**config.mk**
```make
export PLATFORM = asap7
export DESIGN_NAME = rv32_mod_decode_stage_ctrl
export DESIGN_NICKNAME = d
export VERILOG_FILES = /design/src/rtl/rv32_mod_decode_stage_ctrl.sv
export SDC_FILE = /design/constraint.sdc
export NUM_CORES = 1
export LEC_CHECK = 0
export BUFFER_PORTS_ARGS = -buffer_cell BUFx2_ASAP7_75t_R
export CAP_MARGIN = 20
export CELL_PAD_IN_SITES_DETAIL_PLACEMENT = 0
export CELL_PAD_IN_SITES_GLOBAL_PLACEMENT = 2
export CORE_ASPECT_RATIO = 0.6
export CORE_MARGIN = 3
export CORE_UTILIZATION = 33
export CORNER = TC
export DETAILED_ROUTE_END_ITERATION = 8
export PLACE_DENSITY = 0.85
export SLEW_MARGIN = 30
export SYNTH_ARGS = -nofsm -noshare
export SYNTH_HDL_FRONTEND = slang
export SYNTH_HIERARCHICAL = 1
export SYNTH_MINIMUM_KEEP_SIZE = 0
export SYNTH_SLANG_ARGS = --single-unit
```
**constraint.sdc**
```tcl
# times in ps, capacitances in fF
create_clock -name clk -period 240 [get_ports clk]
set_input_delay 36 -clock clk [delete_from_list [all_inputs] [get_ports clk]]
set_output_delay 36 -clock clk [all_outputs]
set_load 1 [all_outputs]
```
**src/rtl/rv32_mod_decode_stage_ctrl.sv**
```systemverilog
// ---------------------------------------------------------------------------
// rv32_mod_instruction_decoder_imm
//   Immediate extraction for the decode stage. Purely combinational.
//   instruction_i : instruction bits [31:7] (opcode bits are not needed here)
//   format_i      : {i, s, s_subtype_b, u, u_subtype_j}; R-type carries no
//                   immediate, so its flag is not an input
//   immediate_o   : sign/zero-arranged 32-bit immediate, 0 when no format
// ---------------------------------------------------------------------------
module rv32_mod_instruction_decoder_imm (
    input  logic [31:7] instruction_i,
    input  logic [4:0]  format_i,
    output logic [31:0] immediate_o
);

    logic fmt_i, fmt_s, fmt_b, fmt_u, fmt_j;
    logic sgn;

    assign {fmt_i, fmt_s, fmt_b, fmt_u, fmt_j} = format_i;
    assign sgn = instruction_i[31];

    // B is flagged as S plus subtype, J as U plus subtype, so the subtype
    // flags must be tested before their parent format.
    always_comb begin
        immediate_o = '0;
        if (fmt_b) begin
            immediate_o = {{20{sgn}}, instruction_i[7], instruction_i[30:25],
                           instruction_i[11:8], 1'b0};
        end else if (fmt_s) begin
            immediate_o = {{21{sgn}}, instruction_i[30:25], instruction_i[11:7]};
        end else if (fmt_j) begin
            immediate_o = {{12{sgn}}, instruction_i[19:12], instruction_i[20],
                           instruction_i[30:21], 1'b0};
        end else if (fmt_u) begin
            immediate_o = {instruction_i[31:12], 12'h000};
        end else if (fmt_i) begin
            immediate_o = {{21{sgn}}, instruction_i[30:20]};
        end
    end

endmodule

// ---------------------------------------------------------------------------
// rv32_mod_decode_stage_ctrl
//   Decode-stage sequencer between fetch/expander and execute. Classifies the
//   incoming opcode into a format vector, buffers up to two instructions
//   (main + skid) so in_ready never depends combinationally on out_ready,
//   and drives the immediate decoder from the registered main entry.
//
//   clk, rst           : rising-edge clock, synchronous active-high reset
//   flush_i            : drop everything buffered (redirect)
//   in_valid_i/ready_o : upstream handshake; in_ready_o = !skid_valid
//   in_instruction_i   : 32-bit uncompressed instruction
//   in_pc_i            : its PC
//   out_valid_o/ready_i: downstream handshake; out_valid_o = main_valid
//   out_instruction_o  : registered instruction
//   out_pc_o           : registered PC
//   out_format_o       : {r, i, s, s_subtype_b, u, u_subtype_j}
//   out_illegal_o      : unsupported opcode (includes bits[1:0] != 2'b11)
//   out_immediate_o    : immediate of the registered instruction
// ---------------------------------------------------------------------------
module rv32_mod_decode_stage_ctrl (
    input  logic        clk,
    input  logic        rst,
    input  logic        flush_i,
    input  logic        in_valid_i,
    output logic        in_ready_o,
    input  logic [31:0] in_instruction_i,
    input  logic [31:0] in_pc_i,
    output logic        out_valid_o,
    input  logic        out_ready_i,
    output logic [31:0] out_instruction_o,
    output logic [31:0] out_pc_o,
    output logic [5:0]  out_format_o,
    output logic        out_illegal_o,
    output logic [31:0] out_immediate_o
);

    typedef struct packed {
        logic [31:0] instr;
        logic [31:0] pc;
        logic [5:0]  fmt;
        logic        illegal;
    } entry_t;

    // Encoding is {skid_valid, main_valid}; skid is only ever filled while
    // main is occupied, so 2'b10 cannot occur.
    typedef enum logic [1:0] {
        ST_EMPTY = 2'b00,
        ST_ONE   = 2'b01,
        ST_TWO   = 2'b11
    } state_t;

    localparam logic [5:0] FMT_R    = 6'b100000;
    localparam logic [5:0] FMT_I    = 6'b010000;
    localparam logic [5:0] FMT_S    = 6'b001000;
    localparam logic [5:0] FMT_B    = 6'b001100;
    localparam logic [5:0] FMT_U    = 6'b000010;
    localparam logic [5:0] FMT_J    = 6'b000011;
    localparam logic [5:0] FMT_NONE = 6'b000000;

    state_t state_q, state_d;
    entry_t main_q, main_d;
    entry_t skid_q, skid_d;
    entry_t in_entry;
    logic   in_fire, out_fire;

    // ---------------------------------------------------------------------
    // Opcode classification. Every supported opcode ends in 2'b11, so a
    // compressed-looking word falls into the default arm automatically.
    // ---------------------------------------------------------------------
    always_comb begin
        in_entry.instr = in_instruction_i;
        in_entry.pc    = in_pc_i;
        unique case (in_instruction_i[6:0])
            7'b0110011:                            in_entry.fmt = FMT_R;
            7'b0000011, 7'b0010011, 7'b1100111,
            7'b0001111, 7'b1110011:                in_entry.fmt = FMT_I;
            7'b0100011:                            in_entry.fmt = FMT_S;
            7'b1100011:                            in_entry.fmt = FMT_B;
            7'b0110111, 7'b0010111:                in_entry.fmt = FMT_U;
            7'b1101111:                            in_entry.fmt = FMT_J;
            default:                               in_entry.fmt = FMT_NONE;
        endcase
        // Every legal format has at least one flag set.
        in_entry.illegal = (in_entry.fmt == FMT_NONE);
    end

    // Handshake: both readies derive from registered state only.
    assign in_ready_o  = (state_q != ST_TWO);
    assign out_valid_o = (state_q != ST_EMPTY);
    assign in_fire     = in_valid_i && in_ready_o;
    assign out_fire    = out_valid_o && out_ready_i;

    // ---------------------------------------------------------------------
    // Next-state / data movement. Main data is only rewritten on a load, so
    // outputs stay stable under back-pressure.
    // ---------------------------------------------------------------------
    always_comb begin
        state_d = state_q;
        main_d  = main_q;
        skid_d  = skid_q;
        if (flush_i) begin
            // Anything offered this cycle is dropped; an out_fire this cycle
            // has already been taken by execute, nothing to undo.
            state_d = ST_EMPTY;
        end else begin
            unique case (state_q)
                ST_EMPTY: begin
                    if (in_fire) begin
                        main_d  = in_entry;
                        state_d = ST_ONE;
                    end
                end
                ST_ONE: begin
                    if (in_fire && out_fire) begin
                        main_d = in_entry;
                    end else if (in_fire) begin
                        skid_d  = in_entry;
                        state_d = ST_TWO;
                    end else if (out_fire) begin
                        state_d = ST_EMPTY;
                    end
                end
                ST_TWO: begin
                    // in_ready is low here, so no input can overtake skid.
                    if (out_fire) begin
                        main_d  = skid_q;
                        state_d = ST_ONE;
                    end
                end
                default: state_d = ST_EMPTY;
            endcase
        end
    end

    always_ff @(posedge clk) begin
        if (rst) begin
            state_q <= ST_EMPTY;
            main_q  <= '0;
            skid_q  <= '0;
        end else begin
            state_q <= state_d;
            main_q  <= main_d;
            skid_q  <= skid_d;
        end
    end

    assign out_instruction_o = main_q.instr;
    assign out_pc_o          = main_q.pc;
    assign out_format_o      = main_q.fmt;
    assign out_illegal_o     = main_q.illegal;

    rv32_mod_instruction_decoder_imm u_imm (
        .instruction_i (main_q.instr[31:7]),
        .format_i      (main_q.fmt[4:0]),
        .immediate_o   (out_immediate_o)
    );

endmodule

```
==> insert_results.sql <==
INSERT INTO impl_metrics (metric_group, metric, value, unit) VALUES
('cells_and_area', 'nets', '1146', ''),
('critical_path', 'critical-path-max-stage-delay', '58', 'ps'),
('yosys', 'synth.cell_area', '107', 'sq um'),
('critical_path', 'reg2reg_to', 'skid_q[30]$_SDFFE_PP0P_', ''),
('critical_path', 'ff2ff_setup_slack', '-60', 'ps'),
('critical_path', 'crit_fanout', '7', ''),
('critical_path', 'cell_by_cell_trace_of_the_critical_path', 'INVx2, BUFx6f, OR2x6, OR3x1, AND2x2, BUFx2', ''),
('timing', 'setup-tns-final', '-7750', 'ps'),
('yosys', 'synth_ff_type', 'DFFHQNx1_ASAP7_75t_R', ''),
('critical_path', 'timing.critical_path.from', 'out_format_o[2]$_SDFFE_PP0P_', ''),
('global_routing', 'gr-usage-all-layers', '0.0671', ''),
('global_routing', 'grt_remaining_overflow', '0', ''),
('yosys', 'synth-async-reset-ratio', '0', ''),
('cells_and_area', 'proportion_of_layout_cells_with_a_drive_suffix_above_1', '0.601', ''),
('clocking', 'cts.sinks', '144', ''),
('yosys', 'synth_seq_area_share', '0.394', ''),
('flow_run', 'total_of_max_cap_violations', '0', ''),
('place', 'placement.cell_area', '121', 'sq um'),
('place', 'routabilityCongestion', '0.535', ''),
('timing', 'worstMarginPinSlew', '198', 'ps'),
('floorplanning', 'placementRows', '50', ''),
('critical_path', 'timing.rr.start', 'state_q[1]$_SDFFE_PP0P_', ''),
('timing', 'post-route-min-period', '313', 'ps'),
('cells_and_area', 'antenna_cells_inserted', '0', ''),
('routing', 'detailroute.via_count', '8812', ''),
('floorplanning', 'chipWidth', '29.2', 'microns'),
('routing', 'dr.first_iter.drc_count', '157', ''),
('hold_path', 'timing.hold.worst_endpoint', 'skid_q[22]$_SDFFE_PP0P_', ''),
('power_and_ir_drop', 'pwr_density', '13800', 'nW/um^2'),
('routing', 'detail_route.wirelength', '3.33', 'mm'),
('critical_path', 'timing_worst_setup_path_type', 'reg -> out', ''),
('run_status', 'violations_in_the_final_reports', 'setup timing', ''),
('hold_path', 'hold-path-cell-count', '3', ''),
('timing', 'clock_skew', '10.3', 'ps'),
('global_routing', 'grt_start_max_net_pins', '75', ''),
('run_status', 'status', 'finished with violations', ''),
('critical_path', 'worstPathArrival', '277', 'ps'),
('routing', 'drc', '0', ''),
('cells_and_area', 'post-route-cell-area', '152', 'sq um'),
('timing', 'finalSetupViolCount', '178', ''),
('routing', 'first_pass_iters', '4', ''),
('global_routing', 'vias_in_the_first_global_route', '7941', ''),
('routing', 'detail-route-antenna-nets', '0', ''),
('timing', 'timing.final.max_slew_violations', '0', ''),
('power_and_ir_drop', 'leakage', '0.169', 'uW'),
('place', 'hpwlAfterDp', '2.09', 'mm'),
('clocking', 'clock_latency', '86', 'ps'),
('routing', 'm2_layer_wirelength_in_the_final_routing', '1.39', 'mm'),
('yosys', 'synthDistinctLibCells', '36', ''),
('yosys', 'synth_nets', '823', ''),
('floorplanning', 'boundaryPins', '174', ''),
('clocking', 'clock_tree.buffer_depth', '2', ''),
('yosys', 'cells_after_synth', '754', ''),
('power_and_ir_drop', 'finalPower', '2090', 'uW'),
('yosys', 'syn_avg_cell_area', '0.141', 'sq um'),
('timing', 'timing.final.crit_share', '1.30', ''),
('power_and_ir_drop', 'ir_drop', '0.00608', 'V'),
('critical_path', 'required', '204', 'ps'),
('critical_path', 'critical_path_slowest_stage_cell', 'DFFHQNx1_ASAP7_75t_R', ''),
('timing', 'max_clock_freq', '3200', 'MHz'),
('yosys', 'synth-seq-cells', '144', ''),
('floorplanning', 'die_y', '19.9', 'microns'),
('timing', 'layout_setup_ws', '-72.9', 'ps'),
('clocking', 'clock_tree.root_cell', 'BUFx8_ASAP7_75t_R', ''),
('clocking', 'clk_pin_slew', '13', 'ps'),
('place', 'port-buffer-count', '173', ''),
('timing', 'slew_limit_headroom', '0.380', ''),
('clocking', 'cts_made_buffers', '17', ''),
('place', 'placed_cells_incl_taps', '1012', ''),
('floorplanning', 'die_outline_area', '582', 'sq um'),
('critical_path', 'worst_setup_path_end_kind', 'primary output', '');
final cells by class:
class                      instances  area, sq um
clock buffer                      27         7.33
clock inverter                     4        0.350
fill                            1484          161
inverter                          87         3.98
multi-input combinational        453         56.0
sequential                       144         42.0
tap                              100         2.92
timing repair buffer             374         39.2
how the worst max path moves through the flow:
stage	depth (start not counted)	slack (ps)	to
2_1_floorplan	6	-7	skid_q[61]$_SDFFE_PP0P_
3_3_place_gp	6	-7	skid_q[51]$_SDFFE_PP0P_
3_5_place_dp	6	-10	skid_q[54]$_SDFFE_PP0P_
4_1_cts	6	-73	out_immediate_o[31]
5_1_grt	7	-83	out_immediate_o[27]
6_report	6	-73	out_immediate_o[31]
repair_timing:
action                                  CTS  global route
endpoints found under the hold margin    75            14
resized for setup                       172            58
endpoints found under the setup margin  165           180
pin swaps                                59            19
setup buffers                            26            11
hold buffers                             64            14
gates cloned                             32             4
state kept, by name, summed over array words and instances (netlist names):
register,cells
out_format_o,6
out_illegal_o,1
out_instruction_o,32
state_q,2
out_pc_o,32
skid_q,71
cells by family after synthesis:
group                  synth area share
AOI/OAI and AO/OA                 0.322
and+or+nand+nor                   0.166
buffers and inverters             0.118
DFF                               0.394
worst max-delay path: cells and delay by family (launching register included):
kind,cells,cell delay (ps)
flops,1,58
simple gates,3,79
buf+inv,3,59
synth_stat cells (all sizes together) (4+ instances only):
cell type	count	area, sq um
AND2	14	1.22
AOI211	70	12.2
AND3	4	0.350
BUF	72	8.73
NOR2	9	0.904
INV	87	3.86
OA21	10	1.02
OR2	6	0.612
OA211	138	16.1
AO21	16	1.41
AO31	4	0.933
AND4	5	0.525
NAND2	140	12.2
OR3	5	0.437
DFFHQN	144	42.0
AO32	12	1.40
where the power goes:
part | total [uW] | leakage [uW] | switching, uW | internal (uW)
Sequential | 776 | 0.0320 | 21.5 | 755
Clock | 981 | 0.0118 | 333 | 648
Combinational | 338 | 0.126 | 152 | 186
Total | 2090 | 0.169 | 506 | 1590
stage by stage:
stage	util	setup slack, ps
after global routing	0.486	-83.0
after global placement	0.386	-7.38
after CTS	0.471	-73.1
after floorplan	-	-6.73
final	0.486	-72.9
after detailed placement	0.386	-9.86
routing by layer:
metal	track usage	up-vias	part of all wire
M1	-	3296	-
M7	0	-	0
M2	0.157	4788	0.42
M5	0.0271	0	0.067
M6	0	0	0
M4	0.0356	136	0.12
M3	0.111	592	0.40
placed cells by master, fill, tap and decap left out, types with 2 or more instances in the layout:
cell type	Yosys	routed
AND2x2_ASAP7_75t_R	14	14
AND3x1_ASAP7_75t_R	4	4
AND4x1_ASAP7_75t_R	4	4
AND5x1_ASAP7_75t_R	2	2
AO21x1_ASAP7_75t_R	15	15
AO31x2_ASAP7_75t_R	4	4
AO32x1_ASAP7_75t_R	12	12
AOI211x1_ASAP7_75t_R	70	70
AOI21x1_ASAP7_75t_R	3	3
BUFx10_ASAP7_75t_R	0	4
BUFx12f_ASAP7_75t_R	7	32
BUFx16f_ASAP7_75t_R	0	19
BUFx2_ASAP7_75t_R	25	225
BUFx24_ASAP7_75t_R	0	4
BUFx3_ASAP7_75t_R	12	59
BUFx4_ASAP7_75t_R	0	7
BUFx4f_ASAP7_75t_R	2	8
BUFx6f_ASAP7_75t_R	26	42
DFFHQNx1_ASAP7_75t_R	144	143
INVx1_ASAP7_75t_R	85	79
INVx2_ASAP7_75t_R	0	6
INVx3_ASAP7_75t_R	2	2
INVx4_ASAP7_75t_R	0	2
INVx5_ASAP7_75t_R	0	2
NAND2x1_ASAP7_75t_R	140	84
NAND2x2_ASAP7_75t_R	0	56
NOR2x1_ASAP7_75t_R	7	6
NOR2x2_ASAP7_75t_R	2	3
NOR3x2_ASAP7_75t_R	2	3
OA211x2_ASAP7_75t_R	138	138
OA21x2_ASAP7_75t_R	10	10
OAI21x1_ASAP7_75t_R	3	3
OR2x2_ASAP7_75t_R	5	3
OR2x6_ASAP7_75t_R	1	4
OR3x1_ASAP7_75t_R	5	4
OR4x1_ASAP7_75t_R	2	2
(Power assumes the default switching activity.)
